==> src/rtl/pong_pkg.sv <==
// Shared constants, colour codes and state encodings for the Pong game controller.
package pong_pkg;

  localparam logic [9:0] MAX_X       = 10'd640;
  localparam logic [9:0] MAX_Y       = 10'd480;
  localparam logic [9:0] WALL_X_L    = 10'd32;
  localparam logic [9:0] WALL_X_R    = 10'd35;
  localparam logic [9:0] BAR_X_L     = 10'd600;
  localparam logic [9:0] BAR_X_R     = 10'd603;
  localparam logic [9:0] BAR_H       = 10'd73;
  localparam logic [9:0] BAR_V       = 10'd4;
  localparam logic [9:0] BAR_Y_RST   = 10'd204;
  localparam logic [9:0] BALL_SIZE   = 10'd8;
  localparam logic [9:0] BALL_V      = 10'd2;
  localparam logic [9:0] BALL_V_MAX  = 10'd4;
  localparam logic [9:0] SERVE_X     = 10'd580;
  localparam logic [9:0] SERVE_Y     = 10'd238;
  localparam logic [1:0] LIVES       = 2'd3;
  localparam logic [5:0] MISS_FRAMES = 6'd60;

  // Offsets from an object's origin to its far edge (inclusive).
  localparam logic [9:0] BALL_OFS  = BALL_SIZE - 10'd1;
  localparam logic [9:0] BAR_OFS   = BAR_H - 10'd1;
  localparam logic [9:0] BAR_Y_MAX = MAX_Y - BAR_H;

  localparam logic [11:0] WALL_RGB = 12'hF00;
  localparam logic [11:0] BAR_RGB  = 12'h00F;
  localparam logic [11:0] BALL_RGB = 12'h0F0;

  typedef enum logic [1:0] {IDLE = 2'd0, PLAY = 2'd1, MISS = 2'd2, OVER = 2'd3} game_state_t;
  typedef enum logic {DIR_LEFT = 1'b0, DIR_RIGHT = 1'b1} x_dir_t;
  typedef enum logic {DIR_UP = 1'b0, DIR_DOWN = 1'b1} y_dir_t;

endpackage

==> src/rtl/pong_paddle_ctrl.sv <==
// Paddle position: steps bar_y_t once per frame from the buttons, clamped to the screen.
module pong_paddle_ctrl
  import pong_pkg::*;
(
  input  logic       clk,
  input  logic       rst,
  input  logic       frame_tick,
  input  logic       enable,
  input  logic       btn_up,
  input  logic       btn_down,
  output logic [9:0] bar_y_t
);

  // NOTE: compare before stepping so the 10-bit position never wraps.
  always_ff @(posedge clk) begin
    if (rst) begin
      bar_y_t <= BAR_Y_RST;
    end else if (frame_tick && enable) begin
      if (btn_up && !btn_down)
        bar_y_t <= (bar_y_t >= BAR_V) ? bar_y_t - BAR_V : 10'd0;
      else if (btn_down && !btn_up)
        bar_y_t <= (bar_y_t >= BAR_Y_MAX - BAR_V) ? BAR_Y_MAX : bar_y_t + BAR_V;
    end
  end

endmodule

==> src/rtl/pong_game_ctrl.sv <==
// Pong game sequencer: ball motion, collisions, hits/lives and the serve/miss/over FSM.
// Optional build macro PONG_SPEEDUP_EN raises the ball step every 4th paddle hit.
module pong_game_ctrl
  import pong_pkg::*;
(
  input  logic       clk,
  input  logic       rst,
  input  logic       frame_tick,
  input  logic       btn_up,
  input  logic       btn_down,
  input  logic       btn_serve,
  output logic [9:0] bar_y_t,
  output logic [9:0] ball_x,
  output logic [9:0] ball_y,
  output logic [7:0] hit_cnt,
  output logic [1:0] lives,
  output logic [1:0] state,
  output logic       hit_pulse
);

  game_state_t st;
  x_dir_t      x_dir, nx_x_dir;
  y_dir_t      y_dir, nx_y_dir;
  logic [5:0]  miss_cnt;
  logic [9:0]  step;
  logic [9:0]  ball_r, ball_b, nx_ball_x, nx_ball_y;
  logic        miss, hit;

  assign state = st;

  pong_paddle_ctrl u_paddle (
    .clk        (clk),
    .rst        (rst),
    .frame_tick (frame_tick),
    .enable     (st == IDLE || st == PLAY),
    .btn_up     (btn_up),
    .btn_down   (btn_down),
    .bar_y_t    (bar_y_t)
  );

  assign ball_r = ball_x + BALL_OFS;
  assign ball_b = ball_y + BALL_OFS;
  assign miss   = ball_r > MAX_X - 10'd1;

  // NOTE: every always_comb output gets a default first so no latch is inferred.
  always_comb begin
    nx_y_dir = y_dir;
    nx_x_dir = x_dir;
    hit      = 1'b0;
    if (ball_y <= step)
      nx_y_dir = DIR_DOWN;
    else if (ball_b >= MAX_Y - 10'd1 - step)
      nx_y_dir = DIR_UP;
    if (ball_x <= WALL_X_R + 10'd1) begin
      nx_x_dir = DIR_RIGHT;
    end else if (x_dir == DIR_RIGHT && ball_r >= BAR_X_L && ball_r <= BAR_X_R &&
                 ball_y <= bar_y_t + BAR_OFS && ball_b >= bar_y_t) begin
      nx_x_dir = DIR_LEFT;
      hit      = 1'b1;
    end
    // Move with this tick's directions so a bounce takes effect immediately.
    nx_ball_x = (nx_x_dir == DIR_RIGHT) ? ball_x + step : ball_x - step;
    nx_ball_y = (nx_y_dir == DIR_DOWN)  ? ball_y + step : ball_y - step;
  end

`ifdef PONG_SPEEDUP_EN
  always_ff @(posedge clk) begin
    if (rst || st == IDLE)
      step <= BALL_V;
    else if (st == PLAY && frame_tick && !miss && hit &&
             hit_cnt[1:0] == 2'b11 && hit_cnt != 8'hFF && step < BALL_V_MAX)
      step <= step + 10'd1;
  end
`else
  assign step = BALL_V;
`endif

  // NOTE: sequential state uses non-blocking assignments only.
  always_ff @(posedge clk) begin
    if (rst) begin
      st        <= IDLE;
      ball_x    <= SERVE_X;
      ball_y    <= SERVE_Y;
      x_dir     <= DIR_LEFT;
      y_dir     <= DIR_DOWN;
      hit_cnt   <= 8'd0;
      lives     <= LIVES;
      hit_pulse <= 1'b0;
      miss_cnt  <= 6'd0;
    end else begin
      hit_pulse <= 1'b0;
      case (st)
        IDLE: begin
          ball_x <= SERVE_X;
          ball_y <= SERVE_Y;
          if (btn_serve) begin
            st    <= PLAY;
            x_dir <= DIR_LEFT;
            y_dir <= DIR_DOWN;
          end
        end
        PLAY: if (frame_tick) begin
          if (miss) begin
            st       <= MISS;
            miss_cnt <= 6'd0;
            if (lives != 2'd0) lives <= lives - 2'd1;
          end else begin
            x_dir  <= nx_x_dir;
            y_dir  <= nx_y_dir;
            ball_x <= nx_ball_x;
            ball_y <= nx_ball_y;
            if (hit) begin
              hit_pulse <= 1'b1;
              if (hit_cnt != 8'hFF) hit_cnt <= hit_cnt + 8'd1;
            end
          end
        end
        MISS: if (frame_tick) begin
          if (miss_cnt == MISS_FRAMES - 6'd1) begin
            miss_cnt <= 6'd0;
            if (lives == 2'd0) begin
              st <= OVER;
            end else begin
              st     <= IDLE;
              ball_x <= SERVE_X;
              ball_y <= SERVE_Y;
            end
          end else begin
            miss_cnt <= miss_cnt + 6'd1;
          end
        end
        OVER: if (btn_serve) begin
          st      <= IDLE;
          lives   <= LIVES;
          hit_cnt <= 8'd0;
          ball_x  <= SERVE_X;
          ball_y  <= SERVE_Y;
        end
        default: st <= IDLE;
      endcase
    end
  end

endmodule

==> config.mk <==
export PLATFORM = ihp-sg13g2
export DESIGN_NAME = pong_game_ctrl
export DESIGN_NICKNAME = d
export VERILOG_FILES = /design/src/rtl/pong_pkg.sv /design/src/rtl/pong_paddle_ctrl.sv /design/src/rtl/pong_game_ctrl.sv
export SDC_FILE = /design/constraint.sdc
export NUM_CORES = 1
export LEC_CHECK = 0
export BUFFER_PORTS_ARGS = -buffer_cell sg13g2_buf_2
export CORE_ASPECT_RATIO = 1.25
export CORE_UTILIZATION = 56
export CTS_BUF_LIST = sg13g2_buf_2 sg13g2_buf_4 sg13g2_buf_8
export DETAILED_ROUTE_END_ITERATION = 6
export PLACE_DENSITY = 0.8
export RECOVER_POWER = 100
export SLEW_MARGIN = 10
export SYNTH_ARGS = -nofsm -noshare
export SYNTH_HDL_FRONTEND = slang
export SYNTH_SLANG_ARGS = --single-unit
==> constraint.sdc <==
create_clock -name clk -period 1.65 [get_ports clk]
set_input_delay 0.33 -clock clk [delete_from_list [all_inputs] [get_ports clk]]
set_output_delay 0.33 -clock clk [all_outputs]
set_load 0.1 [all_outputs]
==> ihp-sg13g2_excerpts/config.mk <==
# Some lines of ihp-sg13g2/config.mk
# The design's config.mk overrides what is set with ?=.
export DONT_USE_CELLS += \
sg13g2_lgcp_1 \
sg13g2_sighold \
sg13g2_slgcp_1 \
sg13g2_dfrbp_2
export IO_PLACER_V ?= Metal2
export IO_PLACER_H ?= Metal3
export MIN_ROUTING_LAYER    ?= Metal2
export MAX_ROUTING_LAYER    ?= Metal5
==> ihp-sg13g2_excerpts/tech.lef <==
# Some lines of ihp-sg13g2/lef/sg13g2_tech.lef
LAYER Metal1
  TYPE ROUTING ;
  DIRECTION HORIZONTAL ;
  PITCH 0.42 ;
  WIDTH 0.16 ;
END Metal1
LAYER Metal2
  TYPE ROUTING ;
  DIRECTION VERTICAL ;
  PITCH 0.48 ;
  WIDTH 0.20 ;
END Metal2
LAYER Metal3
  TYPE ROUTING ;
  DIRECTION HORIZONTAL ;
  PITCH 0.42 ;
  WIDTH 0.20 ;
END Metal3
LAYER Metal4
  TYPE ROUTING ;
  DIRECTION VERTICAL ;
  PITCH 0.48 ;
  WIDTH 0.20 ;
END Metal4
LAYER Metal5
  TYPE ROUTING ;
  DIRECTION HORIZONTAL ;
  PITCH 0.42 ;
  WIDTH 0.20 ;
END Metal5
# Some lines of ihp-sg13g2/lef/sg13g2_stdcell.lef
SITE CoreSite
  CLASS CORE ;
  SIZE 0.48 BY 3.78 ;
END CoreSite
==> ihp-sg13g2_excerpts/setRC.tcl <==
# Some lines of ihp-sg13g2/setRC.tcl
# Resistance in kohm and capacitance in pF, per um of wire. Final timing uses extracted values instead.
set_layer_rc -layer Metal2 -resistance 2.53519E-03 -capacitance 1.69121E-04
set_layer_rc -layer Metal3 -resistance 1.54329E-03 -capacitance 1.82832E-04
set_layer_rc -layer Metal4 -resistance 6.31424E-04 -capacitance 1.66454E-04
set_layer_rc -layer Metal5 -resistance 6.84051E-04 -capacitance 8.57431E-05
set_wire_rc -signal -resistance 2.07259E-03 -capacitance 1.73072E-04
set_wire_rc -clock -resistance 2.48603E-03 -capacitance 1.44812E-04
==> ihp-sg13g2_excerpts/cells.lib <==
/* Excerpt of the cell library that the flow read, with its values unchanged. Cells: for some kinds
   of gate, the type with the most total area after synthesis of the first run. Some cells of the
   worst setup path after synthesis of the first run are included. Delay tables are given for some
   arcs of that path, cut to the rows and columns near its slews and loads. Where several tables fit
   an arc's edges, the slowest sets its delay; tables that set no delay on this path are left out.
   Everything else is left out. */
/* ihp-sg13g2/lib/sg13g2_stdcell_typ_1p20V_25C.lib */
library (sg13g2_stdcell_typ_1p20V_25C) {
  delay_model : table_lookup;
  capacitive_load_unit (1,pf);
  leakage_power_unit : "1pW";
  time_unit : "1ns";
  voltage_unit : "1V";
  input_threshold_pct_fall : 50;
  input_threshold_pct_rise : 50;
  nom_temperature : 25;
  nom_voltage : 1.2;
  output_threshold_pct_fall : 50;
  output_threshold_pct_rise : 50;
  slew_lower_threshold_pct_fall : 20;
  slew_lower_threshold_pct_rise : 20;
  slew_upper_threshold_pct_fall : 80;
  slew_upper_threshold_pct_rise : 80;
  operating_conditions (sg13g2_stdcell_typ_1p20V_25C) {
    process : 1;
    temperature : 25;
    voltage : 1.2;
  }
  lu_table_template (TIMING_DELAY_7x7ds1) {
    variable_1 : input_net_transition;
    variable_2 : total_output_net_capacitance;
  }
  cell (sg13g2_a21oi_1) {
    area : 9.072;
    cell_leakage_power : 114.477;
    pin (Y) {
      direction : "output";
      function : "!((A1*A2)+B1)";
    }
    pin (A1) {
      direction : "input";
      capacitance : 0.00301392;
      rise_capacitance : 0.00298592;
      fall_capacitance : 0.00304192;
    }
    pin (A2) {
      direction : "input";
      capacitance : 0.00304949;
      rise_capacitance : 0.00309582;
      fall_capacitance : 0.00300316;
    }
    pin (B1) {
      direction : "input";
      capacitance : 0.00287829;
      rise_capacitance : 0.0029488;
      fall_capacitance : 0.00280779;
    }
  }
  cell (sg13g2_and3_1) {
    area : 12.7008;
    pin (X) {
      direction : "output";
      function : "(A*B*C)";
      timing () {
        related_pin : "B";
        timing_sense : positive_unate;
        timing_type : combinational;
        cell_rise (TIMING_DELAY_7x7ds1) {
          index_1 ("0.0186, 0.0966");
          index_2 ("0.001, 0.0234, 0.039");
          values ( \
            "0.0991048, 0.174572, 0.218677", \
            "0.129781, 0.205969, 0.250111" \
          );
        }
      }
    }
    pin (A) {
      direction : "input";
      capacitance : 0.00253572;
      rise_capacitance : 0.0025286;
      fall_capacitance : 0.00254283;
    }
    pin (B) {
      direction : "input";
      capacitance : 0.00251441;
      rise_capacitance : 0.00255653;
      fall_capacitance : 0.00247229;
    }
    pin (C) {
      direction : "input";
      capacitance : 0.00252248;
      rise_capacitance : 0.00257661;
      fall_capacitance : 0.00246835;
    }
  }
  cell (sg13g2_buf_16) {
    area : 45.36;
    pin (X) {
      direction : "output";
      function : "A";
      timing () {
        related_pin : "A";
        timing_sense : positive_unate;
        timing_type : combinational;
        cell_rise (TIMING_DELAY_7x7ds1) {
          index_1 ("0.174, 0.3294, 0.6408, 1.263");
          index_2 ("0.001, 0.3744");
          values ( \
            "0.118026, 0.195208", \
            "0.153532, 0.234971", \
            "0.20233, 0.294003", \
            "0.267844, 0.375442" \
          );
        }
      }
    }
    pin (A) {
      direction : "input";
      capacitance : 0.0170499;
      rise_capacitance : 0.0173358;
      fall_capacitance : 0.016764;
    }
  }
  cell (sg13g2_dfrbpq_1) {
    area : 48.9888;
    cell_leakage_power : 510.516;
    pin (Q) {
      direction : "output";
      function : "IQ";
      timing () {
        related_pin : "CLK";
        timing_sense : non_unate;
        timing_type : rising_edge;
        cell_rise (TIMING_DELAY_7x7ds1) {
          index_1 ("0.0186, 0.0966");
          index_2 ("0.108, 0.18");
          values ( \
            "0.456284, 0.655461", \
            "0.494267, 0.693571" \
          );
        }
      }
    }
    pin (CLK) {
      direction : "input";
      capacitance : 0.00276968;
      rise_capacitance : 0.00296935;
      fall_capacitance : 0.00253673;
    }
    pin (D) {
      direction : "input";
      capacitance : 0.00141962;
      rise_capacitance : 0.00140953;
      fall_capacitance : 0.00142972;
    }
    pin (RESET_B) {
      direction : "input";
      capacitance : 0.00508666;
      rise_capacitance : 0.00509659;
      fall_capacitance : 0.00507838;
    }
    ff (IQ,IQN) {
      clear : "RESET_B'";
      clocked_on : "CLK";
      next_state : "D";
    }
  }
  cell (sg13g2_mux2_1) {
    area : 18.144;
    pin (X) {
      direction : "output";
      function : "(!S*A0)+(S*A1)";
      timing () {
        related_pin : "S";
        timing_sense : negative_unate;
        timing_type : combinational;
        when : "(A0 * !A1)";
        cell_fall (TIMING_DELAY_7x7ds1) {
          index_1 ("0.0186, 0.0966, 0.174");
          index_2 ("0.001, 0.0234");
          values ( \
            "0.138607, 0.204684", \
            "0.171992, 0.237997", \
            "0.193266, 0.259153" \
          );
        }
      }
    }
    pin (A0) {
      direction : "input";
      capacitance : 0.00278055;
      rise_capacitance : 0.00282301;
      fall_capacitance : 0.00273808;
    }
    pin (A1) {
      direction : "input";
      capacitance : 0.00288461;
      rise_capacitance : 0.0029269;
      fall_capacitance : 0.00284232;
    }
    pin (S) {
      direction : "input";
      capacitance : 0.00505031;
      rise_capacitance : 0.00509659;
      fall_capacitance : 0.00500403;
    }
  }
  cell (sg13g2_nand3_1) {
    area : 9.072;
    pin (Y) {
      direction : "output";
      function : "!(A*B*C)";
      timing () {
        related_pin : "B";
        timing_sense : negative_unate;
        timing_type : combinational;
        cell_fall (TIMING_DELAY_7x7ds1) {
          index_1 ("0.0186, 0.0966");
          index_2 ("0.001, 0.0234");
          values ( \
            "0.0533148, 0.188643", \
            "0.0793009, 0.223065" \
          );
        }
      }
    }
    pin (A) {
      direction : "input";
      capacitance : 0.00287977;
      rise_capacitance : 0.00291574;
      fall_capacitance : 0.0028438;
    }
    pin (B) {
      direction : "input";
      capacitance : 0.00300949;
      rise_capacitance : 0.00311491;
      fall_capacitance : 0.00290407;
    }
    pin (C) {
      direction : "input";
      capacitance : 0.00297917;
      rise_capacitance : 0.00310025;
      fall_capacitance : 0.00285809;
    }
  }
  cell (sg13g2_nor3_1) {
    area : 9.072;
    pin (Y) {
      direction : "output";
      function : "!(A+B+C)";
      timing () {
        related_pin : "B";
        timing_sense : negative_unate;
        timing_type : combinational;
        cell_rise (TIMING_DELAY_7x7ds1) {
          index_1 ("0.0966, 0.174, 0.3294");
          index_2 ("0.001, 0.0234, 0.039");
          values ( \
            "0.0964829, 0.298894, 0.436026", \
            "0.112423, 0.325133, 0.462346", \
            "0.133441, 0.375226, 0.51581" \
          );
        }
      }
    }
    pin (A) {
      direction : "input";
      capacitance : 0.00301098;
      rise_capacitance : 0.00297013;
      fall_capacitance : 0.00305182;
    }
    pin (B) {
      direction : "input";
      capacitance : 0.00302226;
      rise_capacitance : 0.00301265;
      fall_capacitance : 0.00303188;
    }
    pin (C) {
      direction : "input";
      capacitance : 0.00289876;
      rise_capacitance : 0.00297618;
      fall_capacitance : 0.00282134;
    }
  }
  cell (sg13g2_o21ai_1) {
    area : 9.072;
    cell_leakage_power : 126.64;
    pin (Y) {
      direction : "output";
      function : "!((A1+A2)*B1)";
      timing () {
        related_pin : "A1";
        timing_sense : negative_unate;
        timing_type : combinational;
        cell_rise (TIMING_DELAY_7x7ds1) {
          index_1 ("0.0186, 0.0966");
          index_2 ("0.001, 0.0234");
          values ( \
            "0.0668415, 0.223627", \
            "0.0953483, 0.256032" \
          );
        }
      }
    }
    pin (A1) {
      direction : "input";
      capacitance : 0.00337155;
      rise_capacitance : 0.00346418;
      fall_capacitance : 0.00327892;
    }
    pin (A2) {
      direction : "input";
      capacitance : 0.0033406;
      rise_capacitance : 0.00352754;
      fall_capacitance : 0.00315366;
    }
    pin (B1) {
      direction : "input";
      capacitance : 0.00320963;
      rise_capacitance : 0.00329962;
      fall_capacitance : 0.00311964;
    }
  }
}
# Cells and area after synthesis of the first run, for the excerpt's cell types
# cell count total_area_um2
set synth_cell_usage {}
lappend synth_cell_usage {dfrbpq_1 48 2351.5}
lappend synth_cell_usage {o21ai_1 51 462.7}
lappend synth_cell_usage {a21oi_1 46 417.3}
lappend synth_cell_usage {nor3_1 30 272.2}
lappend synth_cell_usage {mux2_1 10 181.4}
lappend synth_cell_usage {nand3_1 16 145.2}
lappend synth_cell_usage {buf_16 1 45.4}
lappend synth_cell_usage {and3_1 3 38.1}
lappend synth_cell_usage {{types not in the excerpt (31)} 369 3508.7}
lappend synth_cell_usage {total 574 7422.3}

# Cell delays on the worst setup path before layout of the first run
# Ideal clock, no wire load.
dict set report synth_path_start {
  path_kind {reg2reg}
  launch_clock_arrival_ns 0.0000
}
# cell arc edges input_slew_ns load_cap_pF cell_delay_ns t_out_ns
set synth_path_arcs {}
lappend synth_path_arcs {dfrbpq_1 {CLK -> Q} {rise -> rise} 0.0000 0.1204 0.4816 0.4816}
lappend synth_path_arcs {buf_16 {A -> X} {rise -> rise} 0.4923 0.0367 0.1874 0.6690}
lappend synth_path_arcs {nand3_1 {B -> Y} {rise -> fall} 0.0438 0.0142 0.1433 0.8123}
lappend synth_path_arcs {nor3_1 {B -> Y} {fall -> rise} 0.2090 0.0082 0.1874 0.9998}
lappend synth_path_arcs {mux2_1 {S -> X} {rise -> fall} 0.1583 0.0031 0.1952 1.1949}
lappend synth_path_arcs {o21ai_1 {B1 -> Y} {fall -> rise} 0.0365 0.0064 0.0514 1.2464}
lappend synth_path_arcs {o21ai_1 {A1 -> Y} {rise -> fall} 0.1096 0.0091 0.1143 1.3607}
lappend synth_path_arcs {o21ai_1 {A1 -> Y} {fall -> rise} 0.0802 0.0026 0.1005 1.4612}
lappend synth_path_arcs {and3_1 {B -> X} {rise -> rise} 0.0745 0.0039 0.1308 1.5920}
lappend synth_path_arcs {buf_4 {A -> X} {rise -> rise} 0.0389 0.0358 0.1102 1.7022}
lappend synth_path_arcs {mux2_1 {S -> X} {rise -> fall} 0.0528 0.0062 0.1684 1.8706}
lappend synth_path_arcs {o21ai_1 {A2 -> Y} {fall -> rise} 0.0446 0.0023 0.0776 1.9482}
lappend synth_path_arcs {nor2b_1 {B_N -> Y} {rise -> rise} 0.0635 0.0014 0.0936 2.0418}
dict set report synth_path_end {
  t_arrival_ns 2.0418
  t_required_ns 1.5252
  path_slack_ns -0.5166
}

==> results by group, run 1 <==
Status
  – Run status: finished, violations left
  – Failing checks: setup timing

Timing
  – Final WS setup: -0.195 ns
  – Max Clk Rate: 542 MHz
  – Fin crit share: 1.12
  – Unrepaired setup endpoints after global routing: true
  – Tightest Pin Transition: 0.433 ns
  – Hold Fails Final Rpt: 0
  – Setup Viol. Count Final: 24
  – Slew headroom: 0.827
  – Max-slew violation count: 0
  – Setup Skew: 0.00580 ns
  – Min Clock Period, post-route: 1.84 ns
  – Max-fanout violation count: 0

Worst setup path
  – Critical path type: reg2reg
  – Cell chain of the critical path: buf_1 -> or2_1 -> a221oi_1 -> or2_1 -> nand4_1 -> a221oi_1 -> or3_1 -> and3_2 -> buf_1 -> nand2_2 -> a221oi_1 -> a21o_1
  – Arrival time worst endpoint: 1.96 ns
  – CP max stage cell: a221oi_1
  – R2r setup slk: -0.19 ns
  – CP max FO: 5
  – CP startpoint kind: flop
  – Critical Path RT: 1.77 ns
  – CP max stage delay: 0.22 ns
  – Nature of the critical path endpoint: flop
  – Most Frequent Cell on Critical Path: a221oi_1

Detailed routing
  – Initial DRC count: 427
  – WL final: 17.0 mm
  – DRC Markers: 0
  – Pre-antenna DRT Iters: 5
  – Number of routed nets with antenna violations: 0
  – Routed length per placed instance: 21.9 um
  – DR vias: 4766
  – Via-to-Cell Ratio: 6.12

Die
  – Tap Cells: 0
  – Die W: 138 um
  – Boundary pin count: 49
  – Die span in y: 164 um
  – Die Area: 22600 um2
  – Site row count: 33
  – Starting Density: 0.582
  – Core area: 12800 um2

Final layout
  – N_diodes: 0
  – Non-filler instance count after layout: 779
  – Fraction of layout cells with a size suffix above 1: 0.154
  – Layout fillers: 647
  – Final core occ: 0.721
  – Fin nets: 783
  – Multi-input gate area: 4520 um2
  – Register area: 2400 um2
  – P&R area growth vs syn: 23.8%
  – Final Cell Area: 9190 um2

Place
  – I/O Buffers: 46
  – Hpwl dp: 13.2 mm
  – Placed Area: 8750 um2
  – Dpl ws: -0.179 ns
  – Placed cells: 747
  – Routability cong.: 0.489

Min path
  – Hold Path Class: in2reg

Pwr
  – Pwr Total: 3.19 mW
  – Leakage: 269 nW
  – Worst vdd ir: 0.00353 V
  – Total power divided by cell area: 347 nW/um2

Yosys
  – Syn_area_per_cell: 12.9 um2
  – Ys Warns: 1
  – Compound-Gate Fraction of Synth Area: 0.188
  – FF+latch count, synth: 48
  – Post-synth design cell area: 7420 um2
  – Simple-gate area share of the yosys netlist: 0.334
  – Top_reg_cell synth: dfrbpq_1
  – Xor/xnor cell area share of the yosys netlist: 0.0391
  – Synth cell types: 39
  – Largest family of logic cells by synthesized area: simple AND/OR/NAND/NOR gates
  – Seq/Total Area, Yosys: 0.317
  – Post-Synthesis Cells: 574
  – Mux share of post-synthesis cell area: 0.0296

Clock network
  – Inserted Clock Buffers: 9
  – Hold buffers post-CTS: 0
  – Clock sink count: 48
  – H-Tree Depth: 3
  – CTS max path bufs: 2
  – CTS root buffer: buf_4
  – TritonCTS clock tree: built
  – Worst-Skew Late Latency: 0.23 ns
  – Clk slew on worst S/H paths: 0.05 ns

Global routing
  – Vias in the first global route: 4300
  – Grt total ovfl: 0
  – Largest net degree at the start of global routing: 9
  – Gr usage total: 0.102
  – Global-route wire length before repair: 26.9 mm
  – Initial antenna violation count: 0

Run
  – Max-Cap Viols: 0
sequential cells by signal, summed over array words and instances (netlist names):
name,flops
miss_cnt,6
lives,2
u_paddle.bar_y_t,9
x_dir,1
y_dir,1
ball_x,9
hit_cnt,8
hit_pulse,1
ball_y,9
state,2
cell usage in the layout (no fill, tap or decap), types with 10 or more instances in the layout:
cell | netlist | routed
a21oi_1 | 46 | 38
inv_1 | 30 | 30
and2_1 | 19 | 19
or2_1 | 16 | 16
dfrbpq_1 | 48 | 24
a21oi_2 | 2 | 10
nand2_1 | 56 | 53
nor3_1 | 30 | 24
a21o_1 | 17 | 17
nand4_1 | 15 | 15
nand3_1 | 16 | 16
buf_1 | 31 | 147
buf_4 | 6 | 11
dfrbpq_2 | 0 | 24
xnor2_1 | 12 | 12
mux2_1 | 10 | 10
nor2_1 | 49 | 44
a22oi_1 | 10 | 10
buf_2 | 6 | 41
nand2b_1 | 29 | 28
o21ai_1 | 51 | 51
nor2b_1 | 16 | 16
tiehi | 1 | 48
a221oi_1 | 11 | 11
per-stage QoR:
step / hold WS, ns / setup TNS, ns
finish: 0.261 / -2.47
global route: 0.237 / -5.44
CTS: 0.255 / -1.69
detailed placement: 0.315 / -2.36
global placement: 0.292 / -0.986
floorplan: 0.291 / -2.46
kinds of logic after synthesis:
logic type	count (synthesis)
XOR/XNOR	20
buffers and inverters	79
other	2
flip-flops	48
AND/OR/NAND/NOR	277
multiplexers	11
AO/OA/AOI/OAI	137
repair_timing:
action,4_1_cts,5_1_grt
setup endpoints to repair,25,34
setup buffers,12,9
pin swaps,15,17
gates resized for setup,10,24
layer usage:
layer / GRT usage / vias up / wire [um]
Metal3: 0.127 / 290 / 6250
Metal4: 0.00443 / 5 / 1540
Metal2: 0.303 / 2112 / 9210
Metal1: - / 2359 / -
Metal5: 0 / - / 38
synthesized netlist by cell type, types with 2 or more instances:
| cell type | instances | area share |
|---|---|---|
| nand2_1 | 56 | 0.055 |
| o21ai_1 | 51 | 0.062 |
| nor2_1 | 49 | 0.048 |
| dfrbpq_1 | 48 | 0.32 |
| a21oi_1 | 46 | 0.056 |
| buf_1 | 31 | 0.030 |
| inv_1 | 30 | 0.022 |
| nor3_1 | 30 | 0.037 |
| nand2b_1 | 29 | 0.035 |
| and2_1 | 19 | 0.023 |
| a21o_1 | 17 | 0.029 |
| nand3_1 | 16 | 0.020 |
| nor2b_1 | 16 | 0.020 |
| or2_1 | 16 | 0.020 |
| nand4_1 | 15 | 0.022 |
| xnor2_1 | 12 | 0.023 |
| a221oi_1 | 11 | 0.022 |
| a22oi_1 | 10 | 0.015 |
| mux2_1 | 10 | 0.024 |
| xor2_1 | 8 | 0.016 |
| buf_2 | 6 | 0.0073 |
| buf_4 | 6 | 0.012 |
| nand3b_1 | 6 | 0.010 |
| nor4_1 | 5 | 0.0073 |
| and4_1 | 4 | 0.0078 |
| buf_8 | 4 | 0.013 |
| nor2_2 | 4 | 0.0059 |
| and3_1 | 3 | 0.0051 |
| nor3_2 | 3 | 0.0066 |
| a21oi_2 | 2 | 0.0039 |
| or3_1 | 2 | 0.0034 |
| or4_1 | 2 | 0.0039 |
area by class of cell:
class | instances | area share
Clock buffer | 13 | 0.0182
Inverter | 31 | 0.0186
Sequential cell | 48 | 0.261
Multi-Input combinational cell | 445 | 0.492
Timing Repair Buffer | 192 | 0.171
Tie cell | 50 | 0.0395
worst max-delay path, delay by kind of cell (launching register included):
| kind | cells | cell delay, ns |
|---|---|---|
| compound gates | 4 | 0.62 |
| flops | 1 | 0.20 |
| buf+inv | 2 | 0.19 |
| simple gates | 6 | 0.73 |
final timing paths:
check	start	endpoint	depth (start not counted)
max	u_paddle.bar_y_t[4]	ball_x[4]	12
min	rst	ball_x[7]	2
max reg2reg	u_paddle.bar_y_t[4]	ball_x[4]	12
min reg2reg	hit_cnt[7]	hit_cnt[7]	2
power by group:
group / switching [mW] / internal (mW)
Clock: 0.279 / 0.247
Combinational: 0.657 / 0.345
Sequential: 0.0486 / 1.61
Power figures use the tool's default switching activity.
==> inputs of run 2 (changes only) <==
==> constraint.sdc (replaced) <==
create_clock -name clk -period 1.65 [get_ports clk]
set_input_delay 0.2475 -clock clk [delete_from_list [all_inputs] [get_ports clk]]
set_output_delay 0.2475 -clock clk [all_outputs]
set_load 0.1 [all_outputs]
==> results by group, run 2 (synthesis results as in run 1) <==
Min path
  – Hold Path Class: in2reg (unchanged)
  – Hold EP: ball_x[7] (unchanged)
  – Hold_sp: rst (unchanged)
  – Hold depth: 2 (unchanged)

Timing
  – Setup Skew: 0.00676 ns (was 0.00580 ns)
  – Unrepaired setup endpoints after global routing: true (unchanged)
  – Min Clock Period, post-route: 1.88 ns (was 1.84 ns)
  – Worst hold slack: 0.160 ns (was 0.261 ns)
  – Setup Viol. Count Final: 24 (unchanged)
  – Hold Fails Final Rpt: 0 (unchanged)
  – Slew headroom: 0.828 (was 0.827)
  – Final WS setup: -0.231 ns (was -0.195 ns)
  – Max-fanout violation count: 0 (unchanged)
  – Max-slew violation count: 0 (unchanged)
  – Fin crit share: 1.14 (was 1.12)
  – Tightest Pin Transition: 0.432 ns (was 0.433 ns)
  – Max Clk Rate: 532 MHz (was 542 MHz)

Pwr
  – Pwr Total: 3.24 mW (was 3.19 mW)
  – Total power divided by cell area: 354 nW/um2 (was 347 nW/um2)
  – Worst vdd ir: 0.00574 V (was 0.00353 V)
  – Leakage: 266 nW (was 269 nW)

Place
  – Routability cong.: 0.494 (was 0.489)
  – I/O Buffers: 46 (unchanged)
  – Placed Area: 8730 um2 (was 8750 um2)
  – Hpwl dp: 13.4 mm (was 13.2 mm)

Worst setup path
  – CP max FO: 6 (was 5)
  – CP startpoint kind: flop (unchanged)
  – Critical R2R Launch: ball_y[2] (was u_paddle.bar_y_t[4])
  – RR Endpoint: ball_x[4] (unchanged)
  – Delay-heaviest family, CP: simple AND/OR/NAND/NOR gates (unchanged)
  – CP max stage delay: 0.22 ns (about the same)
  – Arrival time worst endpoint: 2.02 ns (was 1.96 ns)
  – Critical path type: reg2reg (unchanged)
  – CP max stage cell: and3_2 (was a221oi_1)
  – CP Buf/Inv Count: 4 (was 2)
  – Cell chain of the critical path: buf_1 -> nor2_2 -> nor3_2 -> buf_1 -> or4_1 -> a221oi_1 -> o21ai_1 -> o21ai_1 -> and3_2 -> buf_2 -> buf_8 -> nor2b_2 -> a21o_1 -> a21o_1 (was buf_1 -> or2_1 -> a221oi_1 -> or2_1 -> nand4_1 -> a221oi_1 -> or3_1 -> and3_2 -> buf_1 -> nand2_2 -> a221oi_1 -> a21o_1)
  – FF-to-FF path depth: 14 (was 12)
  – R2r setup slk: -0.23 ns (was -0.19 ns)
  – Nature of the critical path endpoint: flop (unchanged)
  – Critical Path RT: 1.79 ns (was 1.77 ns)

Die
  – Die W: 138 um (unchanged)
  – Die Area: 22600 um2 (unchanged)
  – Core area: 12800 um2 (unchanged)
  – Tap Cells: 0 (unchanged)
  – Site row count: 33 (unchanged)
  – Boundary pin count: 49 (unchanged)
  – Die span in y: 164 um (unchanged)
  – Starting Density: 0.582 (unchanged)

Detailed routing
  – Pre-antenna DRT Iters: 5 (unchanged)
  – Metal4 WL: 1.26 mm (was 1.54 mm)
  – WL final: 16.9 mm (was 17.0 mm)
  – Routed length per placed instance: 21.7 um (was 21.9 um)
  – DRC Markers: 0 (unchanged)
  – Number of routed nets with antenna violations: 0 (unchanged)
  – Via-to-Cell Ratio: 6.03 (was 6.12)
  – DR vias: 4699 (was 4766)
  – Initial DRC count: 449 (was 427)
  – WL Metal2: 9.39 mm (was 9.21 mm)
  – WL Metal3: 6.28 mm (was 6.25 mm)

Final layout
  – Fraction of layout cells with a size suffix above 1: 0.136 (was 0.154)
  – Register area: 2400 um2 (unchanged)
  – P&R area growth vs syn: 23.1% (was 23.8%)
  – N_diodes: 0 (unchanged)
  – Layout fillers: 659 (was 647)
  – Fin nets: 780 (was 783)
  – Most frequent cells in the layout: buf_1 (153), nand2_1 (55), o21ai_1 (51), tiehi (48), nor2_1 (45) (was buf_1 (147), nand2_1 (53), o21ai_1 (51), tiehi (48), nor2_1 (44))
  – Largest regs: ball_x x9, ball_y x9, u_paddle.bar_y_t x9 (unchanged)
  – Final Cell Area: 9140 um2 (was 9190 um2)
  – Multi-input gate area: 4470 um2 (was 4520 um2)
  – Most common cell after layout, fill and taps aside: buf_1 (unchanged)

Status
  – Run status: finished, violations left (unchanged)
  – Failing checks: setup timing (unchanged)

Clock network
  – CTS root buffer: buf_4 (unchanged)
  – TritonCTS clock tree: built (unchanged)
  – Clock sink count: 48 (unchanged)
  – CTS max path bufs: 2 (unchanged)
  – Hold buffers post-CTS: 0 (unchanged)
  – Worst-Skew Late Latency: 0.24 ns (was 0.23 ns)
  – H-Tree Depth: 3 (unchanged)
  – Inserted Clock Buffers: 9 (unchanged)
  – Clk slew on worst S/H paths: 0.06 ns (was 0.05 ns)

Run
  – Max-Cap Viols: 0 (unchanged)

Global routing
  – Global-route wire length before repair: 27.0 mm (was 26.9 mm)
  – Vias in the first global route: 4374 (was 4300)
  – Initial antenna violation count: 0 (unchanged)
  – Gr usage total: 0.103 (was 0.102)
  – Largest net degree at the start of global routing: 9 (unchanged)
  – Grt total ovfl: 0 (unchanged)
[run 2: final cells by class]
cell class              instances  area share
multi-input cells             445       0.489
flip-flops and latches         48       0.262
repair buffers                189       0.169
tie cells                      50      0.0397
clock buffers                  16      0.0212
inverters                      31      0.0187
[run 2: layer usage]
metal   vias to the layer above  share of wire  track usage
Metal3                      224           0.37        0.128
Metal5                        -              0            0
Metal1                     2363              -            -
Metal4                        0          0.074      0.00569
Metal2                     2112           0.55        0.306
[run 2: worst max path at each step]
stage / from / endpoint / slack [ns] / cells after the start
floorplan: ball_y[4] / ball_x[5] / -0.23 / 12
global placement: u_paddle.bar_y_t[4] / ball_x[4] / -0.09 / 12
detailed placement: ball_y[2] / hit_cnt[0] / -0.17 / 10
CTS: ball_y[2] / ball_x[8] / -0.15 / 11
global route: ball_y[2] / ball_x[5] / -0.31 / 12
finish: ball_y[2] / ball_x[4] / -0.23 / 14
[run 2: what timing repair did]
| action | 4_1_cts | 5_1_grt |
|---|---|---|
| pin swaps | 26 | 19 |
| endpoints found under the setup margin | 25 | 34 |
| gates resized for setup | 14 | 15 |
| setup buffers | 11 | 9 |
[run 2: power breakdown]
part           switching [mW]  total (mW)  internal [mW]
Sequential             0.0489        1.66           1.61
Clock                   0.303       0.585          0.282
Combinational           0.659       0.995          0.336
[run 2: metrics by stage]
step | setup TNS, ns | util | std cells | setup WS, ns
floorplan | -2.46 | - | 622 | -0.231
global placement | -0.798 | 0.685 | 745 | -0.0936
detailed placement | -2.44 | 0.685 | 745 | -0.167
CTS | -2.18 | 0.711 | 772 | -0.149
global route | -6.22 | 0.717 | 779 | -0.313
finish | -3.09 | 0.717 | 779 | -0.231
==> inputs of run 3 (changes only) <==
--- a/config.mk
+++ b/config.mk
@@ -10,9 +10,11 @@
 export CORE_UTILIZATION = 56
 export CTS_BUF_LIST = sg13g2_buf_2 sg13g2_buf_4 sg13g2_buf_8
 export DETAILED_ROUTE_END_ITERATION = 6
+export GPL_ROUTABILITY_DRIVEN = 0
 export PLACE_DENSITY = 0.8
 export RECOVER_POWER = 100
 export SLEW_MARGIN = 10
 export SYNTH_ARGS = -nofsm -noshare
 export SYNTH_HDL_FRONTEND = slang
+export SYNTH_HIERARCHICAL = 1
 export SYNTH_SLANG_ARGS = --single-unit
==> results by group, run 3 <==
Worst setup path
  – Nature of the critical path endpoint: flop (unchanged)
  – CP max FO: 4 (was 6)
  – Delay-heaviest family, CP: simple AND/OR/NAND/NOR gates (unchanged)
  – Arrival time worst endpoint: 2.13 ns (was 2.02 ns)
  – CP max stage delay: 0.21 ns (was 0.22 ns)
  – CP max stage cell: dfrbpq_2 (was and3_2)
  – Source of the critical timing path: u_paddle/bar_y_t[4] (was ball_y[2])
  – Critical Path RT: 1.78 ns (was 1.79 ns)
  – Critical path type: reg2reg (unchanged)
  – CP startpoint kind: flop (unchanged)
  – CP Buf/Inv Count: 4 (unchanged)
  – Critical R2R Launch: u_paddle/bar_y_t[4] (was ball_y[2])
  – Cell chain of the critical path: nand4_1 -> nand2_1 -> xnor2_1 -> a22oi_1 -> buf_1 -> nand3_1 -> a221oi_1 -> buf_2 -> buf_8 -> buf_1 -> nand2b_1 -> mux2_1 -> a22oi_1 -> nand2b_1 (was buf_1 -> nor2_2 -> nor3_2 -> buf_1 -> or4_1 -> a221oi_1 -> o21ai_1 -> o21ai_1 -> and3_2 -> buf_2 -> buf_8 -> nor2b_2 -> a21o_1 -> a21o_1)

Yosys
  – Syn_area_per_cell: 13.1 um2 (was 12.9 um2)
  – Yosys top cell by area: dfrbpq_1 (unchanged)
  – Largest family of logic cells by synthesized area: simple AND/OR/NAND/NOR gates (unchanged)
  – Area share of the largest cell type after synthesis: 0.323 (was 0.317)
  – FF+latch count, synth: 48 (unchanged)
  – Xor/xnor cell area share of the yosys netlist: 0.0458 (was 0.0391)
  – Seq/Total Area, Yosys: 0.323 (was 0.317)
  – Synth cell types: 40 (was 39)
  – Post-Synthesis Cells: 555 (was 574)
  – Synth cell count leaders: nor2_1 (64), a21oi_1 (51), o21ai_1 (50) (was nand2_1 (56), o21ai_1 (51), nor2_1 (49))
  – Post-synth design cell area: 7280 um2 (was 7420 um2)
  – Most frequent cell after synthesis: nor2_1 (was nand2_1)
  – Ys Warns: 4 (was 1)
  – Simple-gate area share of the yosys netlist: 0.326 (was 0.334)
  – Top_reg_cell synth: dfrbpq_1 (unchanged)
  – Mux share of post-synthesis cell area: 0.0299 (was 0.0296)
  – Compound-Gate Fraction of Synth Area: 0.186 (was 0.188)
  – Dominant cells by area after synthesis: dfrbpq_1 (32%), nor2_1 (6.4%), a21oi_1 (6.4%), o21ai_1 (6.2%), nand2_1 (4.0%) (was dfrbpq_1 (32%), o21ai_1 (6.2%), a21oi_1 (5.6%), nand2_1 (5.5%), nor2_1 (4.8%))

Global routing
  – Global-route wire length before repair: 26.5 mm (was 27.0 mm)
  – Initial antenna violation count: 0 (unchanged)
  – Vias in the first global route: 4383 (was 4374)
  – Gr usage total: 0.102 (was 0.103)
  – Grt total ovfl: 0 (unchanged)
  – Largest net degree at the start of global routing: 9 (unchanged)

Clock network
  – H-Tree Depth: 3 (unchanged)
  – CTS max path bufs: 2 (unchanged)
  – Hold buffers post-CTS: 0 (unchanged)
  – TritonCTS clock tree: built (unchanged)
  – Clock sink count: 48 (unchanged)
  – Inserted Clock Buffers: 9 (unchanged)
  – Worst-Skew Late Latency: 0.24 ns (about the same)
  – Clk slew on worst S/H paths: 0.06 ns (about the same)
  – CTS root buffer: buf_4 (unchanged)

Final layout
  – Final core occ: 0.726 (was 0.717)
  – Non-filler instance count after layout: 765 (was 779)
  – Most common cell after layout, fill and taps aside: buf_1 (unchanged)
  – Fraction of layout cells with a size suffix above 1: 0.161 (was 0.136)
  – Layout fillers: 664 (was 659)
  – Multi-input gate area: 4440 um2 (was 4470 um2)
  – Fin nets: 767 (was 780)
  – N_diodes: 0 (unchanged)
  – Register area: 2390 um2 (was 2400 um2)
  – P&R area growth vs syn: 25.8% (was 23.1%)
  – Largest regs: ball_x x9, ball_y x9, u_paddle/bar_y_t x9 (was ball_x x9, ball_y x9, u_paddle.bar_y_t x9)
  – Most frequent cells in the layout: buf_1 (151), nor2_1 (53), o21ai_1 (50), tiehi (48), a21oi_1 (43) (was buf_1 (153), nand2_1 (55), o21ai_1 (51), tiehi (48), nor2_1 (45))

Die
  – Die Area: 22300 um2 (was 22600 um2)
  – Boundary pin count: 49 (unchanged)
  – Starting Density: 0.577 (was 0.582)
  – Die span in y: 163 um (was 164 um)
  – Site row count: 33 (unchanged)
  – Tap Cells: 0 (unchanged)
  – Die W: 137 um (was 138 um)
  – Core area: 12600 um2 (was 12800 um2)

Timing
  – Min Clock Period, post-route: 2.00 ns (was 1.88 ns)
  – Unrepaired setup endpoints after global routing: true (unchanged)
  – Max-slew violation count: 0 (unchanged)
  – Tightest Pin Transition: 0.439 ns (was 0.432 ns)
  – Setup Skew: 0.00950 ns (was 0.00676 ns)
  – Max-fanout violation count: 0 (unchanged)
  – Worst hold slack: 0.306 ns (was 0.160 ns)
  – Fin crit share: 1.21 (was 1.14)
  – Final WS setup: -0.347 ns (was -0.231 ns)
  – Setup TNS Final: -4.30 ns (was -3.09 ns)
  – Slew headroom: 0.825 (was 0.828)
  – Setup Viol. Count Final: 22 (was 24)
  – Hold Fails Final Rpt: 0 (unchanged)
  – Max Clk Rate: 501 MHz (was 532 MHz)

Pwr
  – Leakage: 260 nW (was 266 nW)
  – Total power divided by cell area: 295 nW/um2 (was 354 nW/um2)
  – Worst vdd ir: 0.00353 V (was 0.00574 V)

Detailed routing
  – Via-to-Cell Ratio: 6.19 (was 6.03)
  – Number of routed nets with antenna violations: 0 (unchanged)
  – DR vias: 4733 (was 4699)
  – WL final: 16.7 mm (was 16.9 mm)
  – Routed length per placed instance: 21.9 um (was 21.7 um)
  – Pre-antenna DRT Iters: 5 (unchanged)
  – DRC Markers: 0 (unchanged)
  – Initial DRC count: 387 (was 449)

Run
  – Max-Cap Viols: 0 (unchanged)

Place
  – Dpl ws: -0.265 ns (was -0.167 ns)
  – Placed cells: 724 (was 745)
  – Hpwl dp: 12.4 mm (was 13.4 mm)
  – I/O Buffers: 46 (unchanged)

Status
  – Run status: finished, violations left (unchanged)
  – Failing checks: setup timing (unchanged)

Min path
  – Hold_sp: rst (unchanged)
  – Hold Path Class: in2reg (unchanged)
[run 3: cell count changes after synthesis, moves of 3 or more]
cell | before | now
a21o_1 | 17 | 7
a21oi_1 | 46 | 51
a221oi_1 | 11 | 14
and2_1 | 19 | 14
buf_1 | 31 | 19
buf_2 | 6 | 10
inv_1 | 30 | 27
nand2_1 | 56 | 40
nand3_1 | 16 | 25
nand4_1 | 15 | 8
nor2_1 | 49 | 64
nor2b_1 | 16 | 8
or2_1 | 16 | 11
xor2_1 | 8 | 12
[run 3: worst paths after layout]
kind | end | slack, ns | cells past startpoint
max | ball_x[6] | -0.35 | 14
min | u_paddle/bar_y_t[3] | 0.31 | 3
max reg2reg | ball_x[6] | -0.35 | 14
min reg2reg | hit_cnt[4] | 0.33 | 2
[run 3: what timing repair did]
item,CTS,global route
pin swaps,31,34
endpoints found under the setup margin,31,36
gates resized for setup,44,24
setup buffers,14,19
[run 3: worst reg2reg max path, stage delays in order (launching register included)]
cell	delay, ns
dfrbpq_2	0.21
nand4_1	0.18
nand2_1	0.10
xnor2_1	0.11
a22oi_1	0.13
buf_1	0.10
nand3_1	0.11
a221oi_1	0.17
buf_2	0.13
buf_8	0.08
buf_1	0.07
nand2b_1	0.12
mux2_1	0.19
a22oi_1	0.10
nand2b_1	0.09
[run 3: cell type report]
class                      count  share of cell area
timing repair buffer         190               0.179
clock buffer                  15              0.0202
tie                           50              0.0396
multi-input combinational    435               0.484
inverter                      27              0.0160
sequential                    48               0.261
[run 3: cells by family (layout without fill, tap and decap cells)]
logic type / after synthesis / after routing
buffers and inverters: 69 / 232
AND/OR/NAND/NOR: 265 / 265
other: 3 / 50
AO/OA/AOI/OAI: 135 / 135
XOR/XNOR: 23 / 23
flip-flops: 48 / 48
multiplexers: 12 / 12
[run 3: power breakdown]
group,internal [mW],total [mW],switching (mW)
Sequential,1.56,1.58,0.0205
Combinational,0.183,0.555,0.371
Clock,0.270,0.566,0.295
Total,2.02,2.70,0.687
[run 3: routing by layer]
| metal | wire (um) | GRT usage | part of all wire | vias to the layer above |
|---|---|---|---|---|
| Metal5 | 68 | 0 | 0.0041 | - |
| Metal3 | 6320 | 0.133 | 0.38 | 288 |
| Metal2 | 8780 | 0.292 | 0.52 | 2105 |
| Metal4 | 1560 | 0.00532 | 0.093 | 5 |
| Metal1 | - | - | - | 2335 |
[run 3: metrics by stage]
stage                     total power [mW]  cell area, um2
after floorplan                       2.02            7830
after global placement                2.11            8540
after detailed placement              2.13            8540
after CTS                             2.70            9010
after global routing                  2.81            9170
final                                 2.70            9170
